[src/rtl/stopwatch_mmss_counter.sv]
`default_nettype none
// ============================================================================
// Module      : stopwatch_mmss_counter
// Description : Timebase and BCD MM:SS up/down counter for the board stopwatch.
//               An internal prescaler divides CLOCK_50 down to the count rate.
//               Single-cycle command pulses start/pause, reverse and clear the
//               count. The four digits feed the seven-segment decoders.
// Ports       : CLOCK_50        system clock, rising edge
//               reset_n         synchronous active-low reset
//               run_tgl         pulse: toggle run/pause
//               dir_tgl         pulse: toggle count direction
//               clear           pulse: zero digits and prescaler
//               m1/m0/s1/s0     BCD digits MM:SS
//               up              1 = counting up
//               running         1 = counting enabled
//               tick            one-cycle pulse per count event
//               wrap            one-cycle pulse on 59:59<->00:00 rollover
// Revision    : 1.0 - initial release
// ============================================================================
module stopwatch_mmss_counter #(
  parameter int CLK_HZ  = 50000000,
  parameter int TICK_HZ = 1
) (
  input  logic       CLOCK_50,
  input  logic       reset_n,
  input  logic       run_tgl,
  input  logic       dir_tgl,
  input  logic       clear,
  output logic [3:0] m1,
  output logic [3:0] m0,
  output logic [3:0] s1,
  output logic [3:0] s0,
  output logic       up,
  output logic       running,
  output logic       tick,
  output logic       wrap
);

  localparam int              DIV       = CLK_HZ / TICK_HZ;
  localparam int              PW        = $clog2(DIV);
  localparam logic [PW-1:0]   PRESC_MAX = PW'(DIV - 1);
  localparam logic [3:0]      C_NINE    = 4'd9;
  localparam logic [3:0]      C_FIVE    = 4'd5;

  // Registered state
  logic [PW-1:0] presc_q, presc_d;
  logic [3:0]    m1_q, m1_d;
  logic [3:0]    m0_q, m0_d;
  logic [3:0]    s1_q, s1_d;
  logic [3:0]    s0_q, s0_d;
  logic          up_q, up_d;
  logic          running_q, running_d;

  // Combinational helpers
  logic          tick_w;
  logic          wrap_w;
  logic          at_max_w;
  logic          at_zero_w;
  logic [3:0]    m1_step, m0_step, s1_step, s0_step;

  // Digit increment with rollover at lim.
  function automatic logic [3:0] bcd_inc(input logic [3:0] d, input logic [3:0] lim);
    return (d == lim) ? 4'd0 : d + 4'd1;
  endfunction

  // Digit decrement with rollunder to lim.
  function automatic logic [3:0] bcd_dec(input logic [3:0] d, input logic [3:0] lim);
    return (d == 4'd0) ? lim : d - 4'd1;
  endfunction

  // Clear suppresses the tick in the same cycle, so wrap is suppressed too.
  always_comb begin
    at_max_w  = (m1_q == C_FIVE) && (m0_q == C_NINE) &&
                (s1_q == C_FIVE) && (s0_q == C_NINE);
    at_zero_w = (m1_q == 4'd0) && (m0_q == 4'd0) &&
                (s1_q == 4'd0) && (s0_q == 4'd0);
    tick_w    = running_q && (presc_q == PRESC_MAX) && !clear;
    wrap_w    = tick_w && (up_q ? at_max_w : at_zero_w);
  end

  // One count step in the current direction. A digit moves only when every
  // lower digit is rolling over (up) or rolling under (down).
  always_comb begin
    m1_step = m1_q;
    m0_step = m0_q;
    s1_step = s1_q;
    s0_step = s0_q;
    if (up_q) begin
      s0_step = bcd_inc(s0_q, C_NINE);
      if (s0_q == C_NINE) begin
        s1_step = bcd_inc(s1_q, C_FIVE);
        if (s1_q == C_FIVE) begin
          m0_step = bcd_inc(m0_q, C_NINE);
          if (m0_q == C_NINE) begin
            m1_step = bcd_inc(m1_q, C_FIVE);
          end
        end
      end
    end else begin
      s0_step = bcd_dec(s0_q, C_NINE);
      if (s0_q == 4'd0) begin
        s1_step = bcd_dec(s1_q, C_FIVE);
        if (s1_q == 4'd0) begin
          m0_step = bcd_dec(m0_q, C_NINE);
          if (m0_q == 4'd0) begin
            m1_step = bcd_dec(m1_q, C_FIVE);
          end
        end
      end
    end
  end

  // Next-state selection. Direction and run toggles land after the count
  // step is chosen, so a coincident tick uses the old direction and a
  // coincident pause still lets the tick complete.
  always_comb begin
    presc_d   = presc_q;
    m1_d      = m1_q;
    m0_d      = m0_q;
    s1_d      = s1_q;
    s0_d      = s0_q;
    up_d      = up_q ^ dir_tgl;
    running_d = running_q ^ run_tgl;
    if (clear) begin
      presc_d = '0;
      m1_d    = 4'd0;
      m0_d    = 4'd0;
      s1_d    = 4'd0;
      s0_d    = 4'd0;
    end else if (tick_w) begin
      presc_d = '0;
      m1_d    = m1_step;
      m0_d    = m0_step;
      s1_d    = s1_step;
      s0_d    = s0_step;
    end else if (running_q) begin
      presc_d = presc_q + 1'b1;
    end
  end

  always_ff @(posedge CLOCK_50) begin
    if (!reset_n) begin
      presc_q   <= '0;
      m1_q      <= 4'd0;
      m0_q      <= 4'd0;
      s1_q      <= 4'd0;
      s0_q      <= 4'd0;
      up_q      <= 1'b1;
      running_q <= 1'b1;
    end else begin
      presc_q   <= presc_d;
      m1_q      <= m1_d;
      m0_q      <= m0_d;
      s1_q      <= s1_d;
      s0_q      <= s0_d;
      up_q      <= up_d;
      running_q <= running_d;
    end
  end

  assign m1      = m1_q;
  assign m0      = m0_q;
  assign s1      = s1_q;
  assign s0      = s0_q;
  assign up      = up_q;
  assign running = running_q;
  assign tick    = tick_w;
  assign wrap    = wrap_w;

endmodule
`default_nettype wire

[config.mk]
export PLATFORM = ihp-sg13g2
export DESIGN_NAME = stopwatch_mmss_counter
export DESIGN_NICKNAME = d
export VERILOG_FILES = /design/src/rtl/stopwatch_mmss_counter.sv
export SDC_FILE = /design/constraint.sdc
export NUM_CORES = 1
export LEC_CHECK = 0
export ABC_CLOCK_PERIOD_IN_PS = 1640
export BUFFER_PORTS_ARGS = -buffer_cell sg13g2_buf_2
export CORE_ASPECT_RATIO = 0.5
export CORE_MARGIN = 22
export CORE_UTILIZATION = 30
export CTS_CLUSTER_DIAMETER = 80
export DETAILED_ROUTE_END_ITERATION = 7
export PLACE_DENSITY = 0.43
export SYNTH_ARGS = -nofsm -noshare
export SYNTH_HDL_FRONTEND = slang
export SYNTH_SLANG_ARGS = --single-unit
[constraint.sdc]
create_clock -name CLOCK_50 -period 1.64 [get_ports CLOCK_50]
set_input_delay 0 -clock CLOCK_50 [delete_from_list [all_inputs] [get_ports CLOCK_50]]
set_output_delay 0 -clock CLOCK_50 [all_outputs]
set_load 0.05 [all_outputs]
==> impl_metrics.toml, run 1 <==
[outcome]
status = "completed"

[critical_path]
r2r-end = "m0[2]"
cp.arrival_ps = 1550
cp-start-kind = "register"
crit_required_ps = 1690
cp-startpoint = "presc_q[5]"
rrSetupSlack_ps = 150
path_common_cell = "and4_1"
r2r_start = "presc_q[5]"
path_buf_inv = 1
crit_path_end_kind = "register"
r2r_cells = 7
crit_fanout = 6
critical_path_class = "reg2reg"
cp_slowest_cell = "dfrbpq_1"
crit_path_max_incr_delay_ps = 210
path_delay_family = "simple AND/OR/NAND/NOR gates"
crit_chain = "and4_1 > and4_1 > nand4_1 > buf_1 > nor3_2 > a21o_1 > a21oi_1"

[grt]
grt_max_degree = 9
grt_pass1_wl_mm = 14.3
grt_pass1_vias = 2334
overflow = 0
antenna_found_initial = 0
grt_util_all_layers = 0.0417

[timing]
clock-skew-final_ps = 2.03
fin_crit_ps = 1490
hold_viol_final = 0
post-route-period-util = 0.911
tightest_slew_ps = 329
relSlewSlack = 0.869
rsz0062_at_grt = "true"
setup_violations = 0
drv_slew = 0
timing.final.ws_setup_ps = 145
fmax_mhz = 669
hold_ws_ps = 32.4
fanout_violations = 0

[placed_design]
io_buffers = 24
dp.final_hpwl_mm = 6.91
gp_congestion = 0.477
post-place-ws_ps = 102

[worst_hold_path]
hold_start = "run_tgl"
worstHoldPathType = "in2reg"
holdPathEnd = "running"
whs_path_depth = 3

[floorplan]
row_count = 23
pin_count = 25
start_util = 0.311
die_w_microns = 224
tap_cells = 0
coreArea_sq_um = 15600
die_h_microns = 134
die_area_sq_um = 29900

[routing]
drtPass1Iterations = 4
first_iter_violations = 93
routed_wl_mm = 8.78
drc = 0
wl_per_cell_microns = 20.9
vias_per_cell = 5.41
ant_nets = 0
vias = 2272

[synth]
syn_inst = 321
seq_area_frac_synth = 0.446
yosys.cell_types.count = 32
synth_seq_cells = 44
yosys_warnings = 1
ys.flop_type = "dfrbpq_1"
netlist_area_sq_um = 4840
avgSynthCellArea_sq_um = 15.1

[clocking]
cts_tree = "built"
cts_buffers = 9
clock_path_buffers = 2
clkLatencyLatePin_ps = 180
htreeDepth = 3
cts.sinks = 44
clock_tree.root_cell = "buf_8"
clk_pin_slew_ps = 30
cts_resized = 0

[power_and_ir_drop]
ir_drop_mv = 6.97
p_leak_nw = 631
power.density_nw_per_um2 = 397
finalPower_mw = 2.28

[final_layout]
drive_gt1_frac = 0.0929
fin_nets = 423
area_delta_synth_final_pct = 18.5
final_core_util = 0.368
antenna_cells = 0

[run]
max-cap-violations = 0
-- layout make-up --
class	instances	area [sq um]
Fill cell	1027	9830
Multi-Input combinational cell	242	2440
Tie cell	44	319
Sequential cell	44	2160
Inverter	18	98.0
Timing Repair Buffer	59	488
Clock inverter	4	21.8
Clock buffer	9	212
-- per-layer routing --
metal | vias up | global-route usage | wire [microns]
Metal5 | - | 0 | 0
Metal4 | 0 | 0 | 34
Metal3 | 6 | 0.0691 | 3970
Metal2 | 981 | 0.102 | 4780
Metal1 | 1285 | - | -
-- registers in the layout (all words and copies together) (netlist names) --
register	count
running	1
up	1
s0	4
s1	4
presc_q	26
m1	4
m0	4
-- Yosys cell counts, types with 3 or more instances --
library cell / instances / area [sq um]
and2_1: 8 / 72.6
a21oi_1: 22 / 200
nor2b_1: 3 / 27.2
inv_1: 18 / 98.0
or4_1: 3 / 43.5
nand2b_1: 10 / 90.7
a21o_1: 3 / 38.1
and4_1: 5 / 72.6
nor4_1: 7 / 76.2
a22oi_1: 5 / 54.2
xnor2_1: 22 / 319
nand4_1: 11 / 120
buf_2: 4 / 36.3
dfrbpq_1: 44 / 2160
buf_1: 11 / 79.8
xor2_1: 13 / 189
nor3_1: 12 / 109
nor2_1: 41 / 298
o21ai_1: 21 / 191
nand3_1: 13 / 118
nand2_1: 27 / 196
or2_1: 4 / 36.3
-- repair_timing --
item,CTS,global route
endpoints found under the hold margin,2,0
hold buffers,1,0
setup buffers,0,1
setup endpoints to repair,0,5
-- cell families (layout without fill, tap and decap cells) --
kind of cell | count (synthesis) | in the layout | share of synthesized area
compound gates | 52 | 52 | 0.103
other cells | 1 | 44 | 0.00150
flops | 44 | 44 | 0.446
simple gates | 153 | 153 | 0.288
xor+xnor | 35 | 35 | 0.105
buf+inv | 34 | 90 | 0.0491
mux | 2 | 2 | 0.00750
-- power breakdown --
| group | total [mW] | internal (mW) | switching [mW] |
|---|---|---|---|
| sequential | 1.46 | 1.46 | 0.00562 |
| combinational | 0.110 | 0.0362 | 0.0738 |
| clock | 0.703 | 0.411 | 0.292 |
-- how the worst max path moves through the flow --
stage / end / slack [ps] / cells past startpoint
floorplan: s1[3] / 90 / 8
global placement: m0[2] / 150 / 7
detailed placement: m0[2] / 100 / 7
CTS: s0[3] / 90 / 8
global route: s0[3] / -8 / 8
finish: m0[2] / 150 / 7
-- placed cells by master (no fill, tap or decap), types with 7 or more instances in the layout --
| master | n |
|---|---|
| a21oi_1 | 22 |
| and2_1 | 8 |
| buf_1 | 33 |
| buf_2 | 24 |
| buf_8 | 9 |
| dfrbpq_1 | 43 |
| inv_1 | 22 |
| nand2_1 | 27 |
| nand2b_1 | 10 |
| nand3_1 | 13 |
| nand4_1 | 11 |
| nor2_1 | 41 |
| nor3_1 | 12 |
| nor4_1 | 7 |
| o21ai_1 | 21 |
| tiehi | 44 |
| xnor2_1 | 22 |
| xor2_1 | 13 |
-- stage by stage --
step                setup TNS, ps  cell area [sq um]  instances
global route                -7.64               5730        420
floorplan                       0               5150        364
global placement                0               5480        405
CTS                             0               5730        419
finish                          0               5730        420
detailed placement              0               5480        405
-- worst register-to-register path, stage delays in order, from the launching register on --
cell	delay, ps
dfrbpq_1	210
and4_1	190
and4_1	200
nand4_1	190
buf_1	170
nor3_2	200
a21o_1	150
a21oi_1	50
Power figures use the tool's default switching activity.
==> run 2, diff against run 1 <==
--- a/config.mk
+++ b/config.mk
@@ -5,14 +5,14 @@
 export SDC_FILE = /design/constraint.sdc
 export NUM_CORES = 1
 export LEC_CHECK = 0
-export ABC_CLOCK_PERIOD_IN_PS = 1640
+export ABC_CLOCK_PERIOD_IN_PS = 1600
 export BUFFER_PORTS_ARGS = -buffer_cell sg13g2_buf_2
 export CORE_ASPECT_RATIO = 0.5
 export CORE_MARGIN = 22
 export CORE_UTILIZATION = 30
 export CTS_CLUSTER_DIAMETER = 80
 export DETAILED_ROUTE_END_ITERATION = 7
-export PLACE_DENSITY = 0.43
+export PLACE_DENSITY = 0.5
 export SYNTH_ARGS = -nofsm -noshare
 export SYNTH_HDL_FRONTEND = slang
 export SYNTH_SLANG_ARGS = --single-unit
==> constraint.sdc (replaced) <==
create_clock -name CLOCK_50 -period 1.6 [get_ports CLOCK_50]
set_input_delay 0 -clock CLOCK_50 [delete_from_list [all_inputs] [get_ports CLOCK_50]]
set_output_delay 0 -clock CLOCK_50 [all_outputs]
set_load 0.05 [all_outputs]
==> impl_metrics.toml, run 2 (synthesis gave the netlist of run 1 again) <==
[outcome]
status = "completed"

[critical_path]
path_buf_inv = 2
crit_fanout = 7
crit_required_ps = 1650
cp_slowest_cell = "dfrbpq_1"
cp.arrival_ps = 1510
critical_path_class = "reg2reg"
path_delay_family = "simple AND/OR/NAND/NOR gates"
cp-start-kind = "register"
crit_chain = "and4_1 > and4_1 > nand4_1 > buf_1 > buf_1 > o21ai_1 > nand2b_1 > a21oi_1"
crit_path_end_kind = "register"
crit_path_max_incr_delay_ps = 210

[timing]
post-route-period-util = 0.909
fin_crit_ps = 1460
tightest_slew_ps = 297
setup_tns_ps = 0
relSlewSlack = 0.882
clock-skew-final_ps = 5.36
drv_slew = 0
fmax_mhz = 687
fanout_violations = 0
hold_viol_final = 0
setup_violations = 0

[routing]
routed_wl_mm = 8.80
drc = 0
drtPass1Iterations = 4
vias = 2373
vias_per_cell = 5.65
ant_nets = 0
first_iter_violations = 76
wl_per_cell_microns = 21.0

[power_and_ir_drop]
power_switching_share = 0.163
power.density_nw_per_um2 = 412
p_comb_frac = 0.047
power.internal_mw = 1.97
ir_drop_mv = 2.75
p_leak_nw = 629
power_frac_clock = 0.316
p_seq_frac = 0.637
p_switching_uw = 384

[clocking]
cts.sinks = 44
clkLatencyLatePin_ps = 180
clk_pin_slew_ps = 30
cts_resized = 0
clock_path_buffers = 2
cts_tree = "built"
cts_buffers = 9
clock_tree.root_cell = "buf_8"
htreeDepth = 3

[final_layout]
mostFrequentLayoutCell = "tiehi"
nFillCells = 1036
fin_nets = 420
antenna_cells = 0
area_delta_synth_final_pct = 18.4
regMostFlops = "presc_q"
final_core_util = 0.368
layout_common_cells = "44 x tiehi, 43 x dfrbpq_1, 41 x nor2_1, 33 x buf_1, 27 x nand2_1"
drive_gt1_frac = 0.0929
largest_reg_flops = 26

[worst_hold_path]
worstHoldPathType = "in2reg"

[grt]
overflow = 0
grt_pass1_wl_mm = 14.1
grt_max_degree = 9
grt_util_all_layers = 0.0408
grt_pass1_vias = 2380
antenna_found_initial = 0

[run]
max-cap-violations = 0

[floorplan]
tap_cells = 0
start_util = 0.311
coreArea_sq_um = 15600
die_h_microns = 134
pin_count = 25
die_area_sq_um = 29900
die_w_microns = 224
row_count = 23

[placed_design]
io_buffers = 24
dp.final_hpwl_mm = 6.86
gp_congestion = 0.476
[run 2: cell type report]
cell class | instances | area (sq um) | share of cell area
Tie cell | 44 | 319 | 0.0557
Multi-Input combinational cell | 242 | 2440 | 0.425
Inverter | 18 | 98.0 | 0.0171
Timing Repair Buffer | 56 | 461 | 0.0805
Sequential cell | 44 | 2160 | 0.377
Clock inverter | 4 | 21.8 | 0.00380
Clock buffer | 12 | 234 | 0.0409
[run 2: metal layers]
| metal | routed length (microns) | share of wire | track usage |
|---|---|---|---|
| Metal5 | 0 | 0 | 0 |
| Metal4 | 214 | 0.024 | 0.000456 |
| Metal2 | 4900 | 0.56 | 0.102 |
| Metal3 | 3680 | 0.42 | 0.0658 |
[run 2: power by group through the flow]
stage          clock network, mW  registers (mW)  logic (mW)
2_1_floorplan                  0            1.52      0.0738
6_report                   0.746            1.50       0.110
4_1_cts                    0.780            1.50       0.110
3_5_place_dp                   0            1.52       0.108
5_1_grt                    0.823            1.50       0.123
3_3_place_gp                   0            1.51       0.107
[run 2: final timing paths]
check                 to         from  slack, ps  cells past startpoint
max                s0[3]   presc_q[5]        140                      8
min              running      run_tgl         20                      3
max reg2reg        s0[3]   presc_q[5]        140                      8
min reg2reg  presc_q[15]  presc_q[15]        330                      2
[run 2: per-stage QoR]
step / hold slack, ps / std cells / power [mW] / cell area [sq um] / setup WS [ps]
2_1_floorplan: 64.3 / 364 / 1.60 / 5150 / 54.6
3_3_place_gp: 171 / 402 / 1.62 / 5450 / 200
3_5_place_dp: 172 / 402 / 1.62 / 5450 / 106
4_1_cts: 6.71 / 419 / 2.39 / 5720 / 89.8
5_1_grt: 5.27 / 420 / 2.45 / 5730 / -5.69
6_report: 24.4 / 420 / 2.36 / 5730 / 145
[run 2: what timing repair did]
action,CTS,global route
hold buffers,1,0
endpoints found under the hold margin,2,0
setup endpoints to repair,0,1
setup buffers,0,1
[run 2: worst register-to-register path: stages, from the launching register on]
cell and delay (ps):
dfrbpq_1 210, and4_1 190, and4_1 200, nand4_1 140, buf_1 180, buf_1 150, o21ai_1 120, nand2b_1 70
a21oi_1 70
==> run 3, diff against run 2 <==
--- a/config.mk
+++ b/config.mk
@@ -10,8 +10,10 @@
 export CORE_ASPECT_RATIO = 0.5
 export CORE_MARGIN = 22
 export CORE_UTILIZATION = 30
+export CTS_BUF_LIST = sg13g2_buf_8 sg13g2_buf_16
 export CTS_CLUSTER_DIAMETER = 80
 export DETAILED_ROUTE_END_ITERATION = 7
+export MAX_ROUTING_LAYER = Metal4
 export PLACE_DENSITY = 0.5
 export SYNTH_ARGS = -nofsm -noshare
 export SYNTH_HDL_FRONTEND = slang
==> impl_metrics.toml, run 3 (synthesis gave the netlist of run 1 again) <==
[power_and_ir_drop]
power_switching_share = 0.166
power_frac_clock = 0.313
p_comb_frac = 0.047
power.internal_mw = 1.96
ir_drop_mv = 2.75
p_switching_uw = 389
power.density_nw_per_um2 = 410
p_leak_nw = 629
p_seq_frac = 0.640

[final_layout]
fin_nets = 420
drive_gt1_frac = 0.0929
stdcell_area_sq_um = 5720
antenna_cells = 0
layout_common_cells = "44 x tiehi, 43 x dfrbpq_1, 41 x nor2_1, 30 x buf_1, 27 x nand2_1"
mostFrequentLayoutCell = "tiehi"
regMostFlops = "presc_q"
largest_reg_flops = 26
area_delta_synth_final_pct = 18.3

[routing]
vias = 2377
wl_per_cell_microns = 21.0
wl_metal3_mm = 3.69
dr_wl_metal4_microns = 138
vias_per_cell = 5.66
drtPass1Iterations = 4
drc = 0
first_iter_violations = 84
routed_wl_mm = 8.80
wl_metal2_mm = 4.97
ant_nets = 0

[floorplan]
coreArea_sq_um = 15600
die_w_microns = 224
row_count = 23
die_h_microns = 134
die_area_sq_um = 29900
pin_count = 25
tap_cells = 0
start_util = 0.311

[timing]
hold_ws_ps = 22.7
drv_slew = 0
clock-skew-final_ps = 5.40
post-route-period-util = 0.908
relSlewSlack = 0.879
fin_crit_ps = 1450
fanout_violations = 0
hold_viol_final = 0
fmax_mhz = 688
timing.final.ws_setup_ps = 146
setup_violations = 0
tightest_slew_ps = 303

[clocking]
cts_resized = 0
clock_path_buffers = 2
clock_tree.root_cell = "buf_8"
clk_pin_slew_ps = 30
cts_buffers = 9
clkLatencyLatePin_ps = 180
htreeDepth = 3
cts.sinks = 44
cts_tree = "built"

[grt]
overflow = 0
antenna_found_initial = 0
grt_pass1_wl_mm = 14.2
grt_pass1_vias = 2391
grt_max_degree = 9
grt_util_all_layers = 0.0571

[placed_design]
post-place-ws_ps = 106
gp_congestion = 0.584
dpl_cell_area_sq_um = 5450
dp.final_hpwl_mm = 6.86
io_buffers = 24

[critical_path]
cp-start-kind = "register"
rrSetupSlack_ps = 150
crit_fanout = 7
cp.arrival_ps = 1510
crit_required_ps = 1650
crit_path_end_kind = "register"
critical_path_class = "reg2reg"

[outcome]
status = "completed"

[run]
max-cap-violations = 0

[worst_hold_path]
worstHoldPathType = "in2reg"
[run 3: path summary, 6_finish.rpt]
| kind | cells after the start | end | from |
|---|---|---|---|
| min reg2reg | 2 | presc_q[25] | presc_q[25] |
| max | 8 | s0[3] | presc_q[5] |
| max reg2reg | 8 | s0[3] | presc_q[5] |
| min | 3 | running | run_tgl |
[run 3: final cells by class]
| type | instances | area [sq um] |
|---|---|---|
| multi-input cells | 242 | 2440 |
| tie cells | 44 | 319 |
| fillers | 1038 | 9840 |
| clock inverters | 7 | 38.1 |
| repair buffers | 56 | 461 |
| clock buffers | 9 | 212 |
| flip-flops and latches | 44 | 2160 |
| inverters | 18 | 98.0 |
[run 3: repair_timing]
action | 4_1_cts | 5_1_grt
hold buffers | 1 | 0
hold endpoints to repair | 2 | 0
setup buffers | 0 | 1
setup endpoints to repair | 0 | 1
[run 3: worst max-delay path, stage by stage (launching register included)]
cell	delay, ps
dfrbpq_1	220
and4_1	190
and4_1	200
nand4_1	140
buf_1	180
buf_1	150
o21ai_1	120
nand2b_1	70
a21oi_1	70
[run 3: power groups by stage]
stage                     Combinational [mW]  Sequential (mW)  Clock [mW]
after floorplan                       0.0738             1.52           0
after global placement                 0.107             1.51           0
after detailed placement               0.108             1.52           0
after CTS                              0.110             1.50       0.766
after global routing                   0.123             1.50       0.810
final                                  0.110             1.50       0.735
[run 3: layer usage]
metal | GRT usage | share of wire | vias to the layer above
Metal1 | - | - | 1278
Metal2 | 0.102 | 0.56 | 1060
Metal3 | 0.0660 | 0.42 | 39
Metal4 | 0.000456 | 0.016 | 0
Metal5 | - | 0 | -
[run 3: stage by stage]
| step | TNS (ps) | util | std cells | total power [mW] |
|---|---|---|---|---|
| 2_1_floorplan | 0 | - | 364 | 1.60 |
| 3_3_place_gp | 0 | 0.350 | 402 | 1.62 |
| 3_5_place_dp | 0 | 0.350 | 402 | 1.62 |
| 4_1_cts | 0 | 0.367 | 419 | 2.38 |
| 5_1_grt | -5.70 | 0.368 | 420 | 2.43 |
| 6_report | 0 | 0.368 | 420 | 2.35 |
